### config.mk
export PLATFORM = asap7
export DESIGN_NAME = gray_ptr_decoder
export DESIGN_NICKNAME = d
export VERILOG_FILES = /design/src/rtl/gray_ptr_decoder.sv
export SDC_FILE = /design/constraint.sdc
export NUM_CORES = 1
export LEC_CHECK = 0
export BUFFER_PORTS_ARGS = -buffer_cell BUFx2_ASAP7_75t_R
export CORE_UTILIZATION = 51
export CORNER = BC
export CTS_BUF_LIST = BUFx4_ASAP7_75t_R
export DETAILED_ROUTE_END_ITERATION = 8
export PLACE_DENSITY = 0.86
export SLEW_MARGIN = 20
export SYNTH_ARGS = -nofsm -noshare
export SYNTH_HDL_FRONTEND = slang
export SYNTH_SLANG_ARGS = --single-unit
### constraint.sdc
# times in ps, capacitances in fF
create_clock -name clk_i -period 360 [get_ports clk_i]
set_clock_uncertainty 20 [all_clocks]
set_input_delay 36 -clock clk_i [delete_from_list [all_inputs] [get_ports clk_i]]
set_output_delay 36 -clock clk_i [all_outputs]
set_load 1 [all_outputs]
### src/rtl/gray_ptr_decoder.sv
// gray_ptr_decoder
//   Destination-domain Gray pointer decoder for async FIFO pointers. It takes
//   a Gray pointer that has already passed through the 2-FF synchronizer and
//   decodes it to binary in a 2-stage registered pipeline. For each accepted
//   sample it also reports whether the value changed and the modular step
//   since the previous accepted sample.
//
//   Optional feature macro: GRAY_PTR_STEP_CHECK_EN
//     defined   : flags samples where more than one Gray bit toggled relative
//                 to the previous accepted sample, and keeps a saturating
//                 count of such violations.
//     undefined : step_err_o and err_cnt_o are constant 0, and no check logic
//                 is built.
//
// Ports
//   clk_i       destination-domain clock
//   rst_n_i     asynchronous active-low reset
//   gray_i      synchronized Gray-coded pointer
//   gray_vld_i  sample gray_i on this cycle
//   bin_o       decoded binary pointer
//   bin_vld_o   one-cycle pulse; bin_o/chg_o/delta_o/step_err_o are valid
//   chg_o       decoded value differs from the previous accepted value
//   delta_o     (bin_new - bin_prev) mod 2^DATA_WIDTH
//   step_err_o  Gray violation pulse, aligned with bin_vld_o
//   err_cnt_o   saturating violation count
module gray_ptr_decoder #(
  parameter int unsigned DATA_WIDTH    = 8,
  parameter int unsigned ERR_CNT_WIDTH = 16
) (
  input  logic                     clk_i,
  input  logic                     rst_n_i,
  input  logic [DATA_WIDTH-1:0]    gray_i,
  input  logic                     gray_vld_i,
  output logic [DATA_WIDTH-1:0]    bin_o,
  output logic                     bin_vld_o,
  output logic                     chg_o,
  output logic [DATA_WIDTH-1:0]    delta_o,
  output logic                     step_err_o,
  output logic [ERR_CNT_WIDTH-1:0] err_cnt_o
);

  logic [DATA_WIDTH-1:0] g_q;
  logic                  v_q;
  logic [DATA_WIDTH-1:0] b_dec;
  logic [DATA_WIDTH-1:0] prev_bin;
  logic                  first_seen;

  // Stage 1: capture the sample. g_q holds when no sample is offered.
  always_ff @(posedge clk_i or negedge rst_n_i) begin
    if (!rst_n_i) begin
      g_q <= '0;
      v_q <= 1'b0;
    end else begin
      v_q <= gray_vld_i;
      if (gray_vld_i) begin
        g_q <= gray_i;
      end
    end
  end

  // Prefix-XOR decode, MSB down: b[i] = g[W-1] ^ ... ^ g[i].
  always_comb begin
    logic acc;
    b_dec = '0;
    acc   = g_q[DATA_WIDTH-1];
    b_dec[DATA_WIDTH-1] = acc;
    for (int unsigned i = 1; i < DATA_WIDTH; i++) begin
      acc = acc ^ g_q[DATA_WIDTH-1-i];
      b_dec[DATA_WIDTH-1-i] = acc;
    end
  end

  // Stage 2: register decoded value and step information.
  // The first sample after reset reports no change, whatever its value.
  always_ff @(posedge clk_i or negedge rst_n_i) begin
    if (!rst_n_i) begin
      bin_o      <= '0;
      bin_vld_o  <= 1'b0;
      chg_o      <= 1'b0;
      delta_o    <= '0;
      prev_bin   <= '0;
      first_seen <= 1'b0;
    end else begin
      bin_vld_o <= v_q;
      if (v_q) begin
        bin_o <= b_dec;
        if (first_seen) begin
          delta_o <= b_dec - prev_bin;
          chg_o   <= (b_dec != prev_bin);
        end else begin
          delta_o <= '0;
          chg_o   <= 1'b0;
        end
        prev_bin   <= b_dec;
        first_seen <= 1'b1;
      end
    end
  end

`ifdef GRAY_PTR_STEP_CHECK_EN
  logic [DATA_WIDTH-1:0] prev_gray;
  logic [DATA_WIDTH-1:0] g_diff;
  logic                  step_bad;

  // More than one toggled bit <=> clearing the lowest set bit leaves a
  // nonzero value; equivalent to popcount > 1 without an adder tree.
  always_comb begin
    g_diff   = g_q ^ prev_gray;
    step_bad = first_seen && ((g_diff & (g_diff - DATA_WIDTH'(1))) != '0);
  end

  always_ff @(posedge clk_i or negedge rst_n_i) begin
    if (!rst_n_i) begin
      prev_gray  <= '0;
      step_err_o <= 1'b0;
      err_cnt_o  <= '0;
    end else begin
      step_err_o <= v_q && step_bad;
      if (v_q) begin
        prev_gray <= g_q;
        if (step_bad && (err_cnt_o != '1)) begin
          err_cnt_o <= err_cnt_o + ERR_CNT_WIDTH'(1);
        end
      end
    end
  end
`else
  assign step_err_o = 1'b0;
  assign err_cnt_o  = '0;
`endif

endmodule

== Yosys cells after proc, flatten, opt, wreduce, memory -nomap -nowiden ==
Index checks and enable logic that the tools add are counted.
Storage, ports and cells
  register bits after elaboration: 28
  output and inout bits: 35
  word-level logic and storage cells: 18
Operators by class
  add/subtract/negate cells: 1
  eq/ne operators: 1
  muxes and demuxes: 2
  bitwise logic cells: 7
Operators by type and width (count)
  8-bit 2-to-1 mux: 1
  8-bit != test: 1
  8-bit subtractor: 1
  1-bit bitwise XOR: 7
  1-bit 2-to-1 mux: 1

== Depth between registers and ports, before layout ==
Gate-level depths: netlist of the first run.
  depth after elaboration: 9
  mapped depth: 13
  gate-level depth less buffers: 12

== Least setup slack after synthesis of the first run ==
No wires, ideal clock.
  path type: register -> register
  from: reg g_q[7]
  to: reg delta_o[4]
  setup time: 14.9 ps
  arrival: 363.7 ps
  data required time: 325.1 ps
  setup slack: -38.6 ps
  cell stages (with the launch flop): 13
  cell sequence: DFFASRHQNx1 > XOR2x2 > XNOR2x1 > XNOR2x2 > XNOR2x1 > XNOR2x1 > OR2x4 > FAx1 > NOR2x1 > MAJx2 > AO21x1 > XOR2x2 > AO22x1
Between the ends
  word-level cells in the longest chain between the ends: 9
RTL lines
  start, declared: line 42  | logic [DATA_WIDTH-1:0] g_q;
  start signal, assigned: line 56  | g_q <= gray_i;
  1-bit bitwise XOR * (6 in series): line 68  | acc = acc ^ g_q[DATA_WIDTH-1-i];
  net b_dec[1]: line 44  | logic [DATA_WIDTH-1:0] b_dec;
  1-bit bitwise XOR: line 68
  8-bit subtractor *: line 88  | delta_o <= b_dec - prev_bin;
  8-bit 2-to-1 mux *: line 87  | if (first_seen) begin
  end signal, assigned: line 88
  end, declared: line 37  | output logic [DATA_WIDTH-1:0] delta_o,
The timed path passes the listed nets; every way through them passes the cells marked *.
A chain may end at the register's enable or synchronous reset.

== Worst setup path in the final report of the first run ==
  from: reg g_q[6]
  to: reg delta_o[4]
The elaborated chain is that of the path after synthesis.

==> out/qor.yml, run 1 <==
n_fill_cell: 304
root_buffer: "BUFx4"
final_common_cell: "BUFx2"
die_h_microns: 9.27
yosys_warnings: 1
syn_area_sq_um: 27.0
dr_wl_m3_microns: 242
setup_viol_count_final: 0
h-tree-depth: 1
antenna_left: 0
rr_worst_depth: 12
port_buffers: 28
row_count: 26
cts_sinks: 28
r2r_start: "g_q[6]$_DFFE_PN0P_"
drive_above_1_share: 0.367
m2Wirelength_microns: 162
route.m4.wl_microns: 41
cts.repair.resized: 0
max_clock_freq_ghz: 2.86
synthTopCellsByArea: "DFFASRHQNx1, BUFx2, XNOR2x2, NAND2x1, OA21x2"
cp.arrival_ps: 358
numCtsBuffers: 3
clockBufferDepth: 2
maxCapViolCount: 0
drv_slew: 0
final_cell_mix: "BUFx2, DFFASRHQNx1, TIEHIx1, INVx1, TIELOx1"
worstMarginPinSlew_ps: 56.4
start_kind: "flop"
final-hold-violation-count: 0
ys_types: 35
drtIter0Drc: 30
tns_ps: 0
grt_max_degree: 21
dieArea_sq_um: 86.0
run_status: "completed"
crit_type: "flop to flop"
clkLatencyLatePin_ps: 41
vias: 1836
crit_required_ps: 368
grt_use_total: 0.0697
synth_largest_area_cell: "DFFASRHQNx1"
die_w_microns: 9.27
layout_min_cycle_time_ps: 349
wl_microns: 465
antenna-diode-count: 0
syn_to_final_growth_pct: 22.4
startpoint: "g_q[6]$_DFFE_PN0P_"
drc: 0
place_hpwl_microns: 351
cts_hold_buf: 20
design.core.area_sq_um: 50.8
vdd_ir_drop_max_uv: 4210
ys_seq_area_frac: 0.393
avgSynthCellArea_sq_um: 0.136
cts_tree: "done"
drt-pass1-iter-count: 2
ys_ff_latch: 28
nets: 289
slew-limit-headroom: 0.824
end_kind: "flop"
finalPower_mw: 0.625
cts.clk_slew.worst_paths_ps: 21
p_leak_nw: 16.6
grt_overflow: 0
wl_per_cell_microns: 1.42
period_share: 0.970
ios: 46
r2r_slack_ps: 11
grt_pass1_wl_microns: 782
final_util: 0.650
grt_pass1_vias: 1793
viasPerCell: 5.61
endpoint: "delta_o[4]$_DFFE_PN0P_"
critPathMaxFanout: 3
power_density_nw_per_um2: 18900
rsz0062_at_grt: "no"
synthCells: 199
start_util: 0.531
postCtsSetupBuffers: 0
synthDominantCellAreaShare: 0.393
worst_hold_path_type: "input port to async pin"
gp_congestion: 0.496
regToRegEndpoint: "delta_o[4]$_DFFE_PN0P_"
-- routing by layer --
metal / vias to the layer above / GRT usage / part of all wire
M6: 0 / 0 / 0
M2: 993 / 0.136 / 0.35
M5: 0 / 0.0237 / 0.041
M3: 95 / 0.154 / 0.52
M7: - / 0 / 0
M4: 27 / 0.0227 / 0.088
M1: 721 / - / -
-- worst min-delay path by stage --
stage                                      start                endpoint  slack (ps)  cells past startpoint
after floorplan                          rst_n_i    bin_o[0]$_DFFE_PN0P_        -0.9                      0
after global placement    delta_o[1]$_DFFE_PN0P_  delta_o[1]$_DFFE_PN0P_          19                      1
after detailed placement  delta_o[1]$_DFFE_PN0P_  delta_o[1]$_DFFE_PN0P_          20                      1
after CTS                                rst_n_i     bin_vld_o$_DFF_PN0_           2                      3
after global routing                     rst_n_i     bin_vld_o$_DFF_PN0_           4                      3
final                                    rst_n_i      g_q[4]$_DFFE_PN0P_           2                      3
-- worst max-delay path, stage by stage (launching register included) --
cell,delay (ps)
DFFASRHQNx1,49
XOR2x2,30
XNOR2x1,18
XNOR2x2,29
XNOR2x1,24
XNOR2x1,27
OR2x6,22
FAx1,21
NOR2x1,13
MAJx2,21
AO21x2,21
XOR2x2,24
AO22x1,16
-- metrics by stage --
stage	worst slack [ps]	cells	hold slack [ps]	area, sq um
floorplan	-29.6	242	-0.903	28.9
global placement	18.6	304	18.7	31.3
detailed placement	13.7	304	19.7	31.3
CTS	9.70	327	2.39	33.0
global route	2.64	327	3.66	33.0
finish	10.7	327	2.31	33.0
-- Yosys cell counts --
master,instances
DFFASRHQNx1,28
INVx1,27
BUFx2,24
NAND2x1,14
NOR2x1,13
OA21x2,12
AO21x1,11
XNOR2x2,9
AND3x1,8
XOR2x2,7
OR3x1,5
XNOR2x1,5
OR2x2,4
AO22x1,3
OAI21x1,3
AND2x2,2
AND4x1,2
AO32x1,2
AOI21x1,2
MAJx2,2
NOR3x1,2
AO21x2,1
AO221x1,1
AO222x2,1
AO22x2,1
AOI22x1,1
BUFx3,1
FAx1,1
OA211x2,1
OA31x2,1
OAI22x1,1
OR2x4,1
OR4x1,1
TIEHIx1,1
TIELOx1,1
-- flip-flops by register name (all words and copies together) (netlist names) --
signal / flops
bin_o: 8
bin_vld_o: 1
chg_o: 1
delta_o: 8
first_seen: 1
g_q: 8
v_q: 1
-- logic make-up (layout without fill, tap and decap cells) --
logic type / after synthesis / count (layout) / share of synthesized area
AOI/OAI and AO/OA: 41 / 41 / 0.170
and+or+nand+nor: 52 / 52 / 0.177
other: 2 / 45 / 0.00324
adders and majority gates: 3 / 3 / 0.0173
buffers and inverters: 52 / 85 / 0.112
xor gates and xnor gates: 21 / 21 / 0.127
DFF: 28 / 28 / 0.393
-- cell type report --
| cell class | instances | area [sq um] | area share |
|---|---|---|---|
| Tie cell | 45 | 1.97 | 0.0596 |
| Multi-Input combinational cell | 117 | 13.3 | 0.404 |
| Tap cell | 52 | 1.52 | 0.0459 |
| Sequential cell | 28 | 10.6 | 0.321 |
| Inverter | 27 | 1.18 | 0.0357 |
| Timing Repair Buffer | 55 | 4.11 | 0.124 |
| Clock buffer | 3 | 0.306 | 0.00927 |
-- where the power goes --
group / switching [mW] / internal [mW] / leakage (nW) / total, mW
clock: 0.0342 / 0.0203 / 0.228 / 0.0546
combinational: 0.168 / 0.216 / 13.1 / 0.384
sequential: 0.0329 / 0.153 / 3.33 / 0.186
total: 0.235 / 0.390 / 16.6 / 0.625
No activity file was read; power rests on OpenSTA's default activity.
==> inputs of run 2 (changes only) <==
- CORE_ASPECT_RATIO: unset -> 0.75
- CORE_MARGIN: unset -> 1.5
==> out/qor.yml, run 2 (synthesis gave the netlist of run 1 again) <==
cts.clk_slew.worst_paths_ps: 22  # about the same
slew-limit-headroom: 0.768  # -0.0554
crit_required_ps: 368  # about the same
setup_viol_count_final: 0  # unchanged
vias: 1838  # +0.11%
layout_min_cycle_time_ps: 349  # +0.00380 ps
place_hpwl_microns: 384  # +9.2%
worst_hold_path_type: "input port to async pin"
vdd_ir_drop_max_uv: 6310  # +50%
final_common_cell: "BUFx2"
drt-pass1-iter-count: 3  # +1
rsz0062_at_grt: "no"
final_cell_mix: "BUFx2, DFFASRHQNx1, TIEHIx1, INVx1, TIELOx1"
seq_area_sq_um: 10.6  # unchanged
syn_to_final_growth_pct: 22.2
maxCapViolCount: 0  # unchanged
wl_microns: 482  # +3.7%
drv_slew: 0  # unchanged
crit_slowest_cell: "DFFASRHQNx1"
design.core.area_sq_um: 49.7  # -2.1%
drive_above_1_share: 0.372  # +0.00457
grt_pass1_vias: 1715  # -4.4%
slowest_delay_ps: 47  # -2 ps
numCtsBuffers: 3  # unchanged
h-tree-depth: 1  # unchanged
grt_overflow: 0  # unchanged
final-hold-violation-count: 0  # unchanged
antenna_left: 0  # unchanged
clockBufferDepth: 2  # unchanged
path_buf_inv: 0  # unchanged
crit_type: "flop to flop"
n_fill_cell: 278  # -8.6%
gp_congestion: 0.518  # +4.5%
combPwrFrac: 0.618  # +0.004
p_sw_mw: 0.233  # -0.56%
nets: 291  # +0.69%
dieArea_sq_um: 106  # +23%
max_clock_freq_ghz: 2.86  # about the same
path_cells: "XOR2x2, XNOR2x1, XNOR2x2, XNOR2x1, XNOR2x1, OR2x6, FAx1, NOR2x1, MAJx2, AO21x2, XOR2x2, AO22x1"
ios: 46  # unchanged
crit_top_cell: "XNOR2x1"
seqPwrFrac: 0.298  # about the same
drc: 0  # unchanged
start_util: 0.543  # +0.0115
row_count: 22  # -15%
clkLatencyLatePin_ps: 41  # about the same
end_kind: "flop"
stdcell_count: 321  # -1.8%
cts_sinks: 28  # unchanged
place_inst: 296  # -2.6%
cp.arrival_ps: 358  # about the same
grt_use_total: 0.0564  # -0.0133
multi_input_area_sq_um: 13.3  # unchanged
p_leak_nw: 16.8  # +0.82%
power_density_nw_per_um2: 19000  # +0.57%
cts_tree: "done"
viasPerCell: 5.73  # +2.0%
wl_per_cell_microns: 1.50  # +5.6%
antenna-diode-count: 0  # unchanged
period_share: 0.970  # about the same
power_frac_clock: 0.084  # -0.003
run_status: "completed"
grt_max_degree: 21  # unchanged
drtIter0Drc: 39  # +30%
worstMarginPinSlew_ps: 74.2  # +17.7 ps
die_h_microns: 9.30  # +0.27%
grt_pass1_wl_microns: 783  # +0.13%
port_buffers: 28  # unchanged
start_kind: "flop"
cp.depth: 12  # unchanged
reg_top3: "bin_o x8, delta_o x8, g_q x8"
critPathMaxFanout: 3  # unchanged
cpLargestDelayFamily: "XOR/XNOR gates"
die_w_microns: 11.4  # +23%
root_buffer: "BUFx4"
rr_worst_depth: 12  # unchanged
tns_ps: 0  # unchanged
intPower_mw: 0.394  # +0.97%
swShare: 0.372  # -0.00357
final_util: 0.663  # +0.0129
run 2: final timing paths:
path                                   startpoint                      to  slack [ps]
max                            g_q[7]$_DFFE_PN0P_  delta_o[4]$_DFFE_PN0P_          11
min                                       rst_n_i    bin_o[5]$_DFFE_PN0P_           2
max reg2reg                    g_q[7]$_DFFE_PN0P_  delta_o[4]$_DFFE_PN0P_          11
min reg2reg                delta_o[1]$_DFFE_PN0P_  delta_o[1]$_DFFE_PN0P_          19
max in group asynchronous                 rst_n_i    bin_o[7]$_DFFE_PN0P_         270
min in group clk_i                      gray_i[3]      g_q[3]$_DFFE_PN0P_           7
run 2: repair_timing:
item,in CTS,in global routing
setup endpoints to repair,0,1
hold buffers,20,0
resized for setup,0,0
setup buffers,0,2
endpoints found under the hold margin,37,0
run 2: power by group through the flow:
stage                     Sequential [mW]  Clock [mW]  Combinational [mW]
final                               0.187      0.0528               0.387
after floorplan                     0.182           0               0.320
after global routing                0.190      0.0562               0.406
after detailed placement            0.191           0               0.379
after CTS                           0.187      0.0536               0.384
after global placement              0.190           0               0.374
run 2: tightest hold or removal path, delay by kind of cell:
family	cells	cell delay, ps
buffers and inverters	3	52
run 2: metrics by stage:
| step | hold slack (ps) | area [sq um] | power [mW] | setup WS [ps] |
|---|---|---|---|---|
| 2_1_floorplan | -0.903 | 28.9 | 0.502 | -29.6 |
| 3_3_place_gp | 18.7 | 31.0 | 0.564 | 16.7 |
| 3_5_place_dp | 19.0 | 31.0 | 0.570 | 11.6 |
| 4_1_cts | 5.15 | 32.8 | 0.625 | 7.88 |
| 5_1_grt | 3.73 | 33.0 | 0.652 | 1.84 |
| 6_report | 2.09 | 33.0 | 0.627 | 10.7 |
run 2: cell type report:
class	instances	area share
inverter	27	0.0358
multi-input combinational	117	0.405
sequential	28	0.322
tap	44	0.0389
tie	45	0.0597
timing repair buffer	57	0.130
clock buffer	3	0.00928
run 2: routing by layer:
layer / GRT usage / routed length (microns)
M2: 0.126 / 181
M3: 0.109 / 227
M5: 0.0153 / 20
M4: 0.0252 / 53
M7: 0 / 0
M6: 0 / 0
==> inputs of run 3 (changes only) <==
- PLACE_DENSITY: 0.86 -> unset
- PLACE_DENSITY_LB_ADDON: unset -> 0.2
==> out/qor.yml, run 3 (synthesis gave the netlist of run 1 again) <==
run_status: "completed"
drtIter0Drc: 44  # +13%
grt_pass1_wl_microns: 754  # -3.7%
wl_microns: 461  # -4.4%
design.core.area_sq_um: 49.7  # unchanged
final_util: 0.663  # about the same
h-tree-depth: 1  # unchanged
gp_congestion: 0.536  # +3.6%
seq_area_sq_um: 10.6  # unchanged
start_kind: "flop"
drt-pass1-iter-count: 2  # -1
layout_min_cycle_time_ps: 344  # -5.14 ps
end_kind: "flop"
cts.clk_slew.worst_paths_ps: 22  # about the same
syn_to_final_growth_pct: 22.1  # about the same
grt_pass1_vias: 1673  # -2.4%
reg_top3: "bin_o x8, delta_o x8, g_q x8"
clockBufferDepth: 2  # unchanged
ios: 46  # unchanged
nets: 290  # -0.34%
die_w_microns: 11.4  # unchanged
grt_overflow: 0  # unchanged
place_hpwl_microns: 374  # -2.7%
drive_above_1_share: 0.372  # unchanged
power_density_nw_per_um2: 19100  # +0.47%
cts_tree: "done"
grt_use_total: 0.0541  # -0.00224
period_share: 0.956  # -0.0143
drv_slew: 0  # unchanged
crit_required_ps: 369  # about the same
numCtsBuffers: 3  # unchanged
drc: 0  # unchanged
placedInstanceArea_sq_um: 31.0  # unchanged
row_count: 22  # unchanged
postLayoutCellArea_sq_um: 33.0  # about the same
n_fill_cell: 300  # +7.9%
worstMarginPinSlew_ps: 71.5  # -2.65 ps
antenna-diode-count: 0  # unchanged
cts.repair.resized: 0  # unchanged
setup_viol_count_final: 0  # unchanged
clkLatencyLatePin_ps: 41  # about the same
start_util: 0.543  # unchanged
crit_type: "flop to flop"
critPathMaxFanout: 3  # unchanged
root_buffer: "BUFx4"
antenna_left: 0  # unchanged
grt_max_degree: 18  # -14%
final-hold-violation-count: 0  # unchanged
final_common_cell: "BUFx2"
cp.arrival_ps: 353  # -5 ps
dieArea_sq_um: 106  # unchanged
viasPerCell: 5.73  # unchanged
vdd_ir_drop_max_uv: 6650  # +5.3%
maxCapViolCount: 0  # unchanged
rsz0062_at_grt: "no"
multi_input_area_sq_um: 13.3  # unchanged
p_leak_nw: 16.7  # -0.24%
slew-limit-headroom: 0.776  # +0.00828
final_cell_mix: "BUFx2, DFFASRHQNx1, TIEHIx1, INVx1, TIELOx1"
max_clock_freq_ghz: 2.91  # +1.5%
port_buffers: 28  # unchanged
hold-worst-slack_ps: 0.790  # -1.30 ps
worst_hold_path_type: "input port to async pin"
wl_per_cell_microns: 1.44  # -4.4%
vias: 1838  # unchanged
die_h_microns: 9.30  # unchanged
cts_sinks: 28  # unchanged
[run 3: cell type report]
type,instances,area share
tie,45,0.0597
tap,44,0.0389
clock buffer,3,0.00929
multi-input combinational,117,0.405
sequential,28,0.322
timing repair buffer,56,0.127
clock inverter,1,0.00177
inverter,27,0.0358
[run 3: repair_timing]
item	CTS	global route
setup buffers	0	1
endpoints found under the hold margin	37	0
hold buffers	20	0
setup endpoints to repair	0	1
[run 3: per-stage QoR]
step                      total power [mW]  TNS, ps  worst slack, ps  cells
after detailed placement             0.569        0             11.5    296
after global placement               0.565        0             16.6    296
after floorplan                      0.502    -44.6            -29.6    242
after global routing                 0.654        0             7.38    321
final                                0.629        0             15.8    321
after CTS                            0.628        0             7.78    320
[run 3: worst max-delay path: stages (launching register included)]
cell	delay, ps
DFFASRHQNx1	49
XOR2x2	30
XNOR2x1	18
XNOR2x2	29
XNOR2x1	19
XNOR2x1	24
OR2x6	22
FAx1	22
NOR2x1	13
MAJx2	21
AO21x2	21
XOR2x2	24
AO22x1	15
[run 3: final timing paths]
check / from / endpoint / slack [ps] / cells past startpoint
worst max-delay path: g_q[6]$_DFFE_PN0P_ / delta_o[4]$_DFFE_PN0P_ / 16 / 12
worst min-delay path: rst_n_i / bin_o[2]$_DFFE_PN0P_ / 0.8 / 3
worst max register to register: g_q[6]$_DFFE_PN0P_ / delta_o[4]$_DFFE_PN0P_ / 16 / 12
worst min register to register: delta_o[1]$_DFFE_PN0P_ / delta_o[1]$_DFFE_PN0P_ / 19 / 1
max in group asynchronous: rst_n_i / bin_o[5]$_DFFE_PN0P_ / 272 / 4
min in group clk_i: gray_i[3] / g_q[3]$_DFFE_PN0P_ / 6 / 5
[run 3: layer usage]
layer  track usage  wire [microns]  up-vias
M1               -               -      726
M2           0.117             175     1002
M3           0.107             217       85
M4          0.0244              45       25
M5          0.0165              22        0
M6               0               0        0
M7               0               0        -
[run 3: report_power, final]
part	switching, mW	internal (mW)	total [mW]
sequential	0.0334	0.153	0.187
combinational	0.166	0.220	0.386
clock	0.0356	0.0212	0.0567
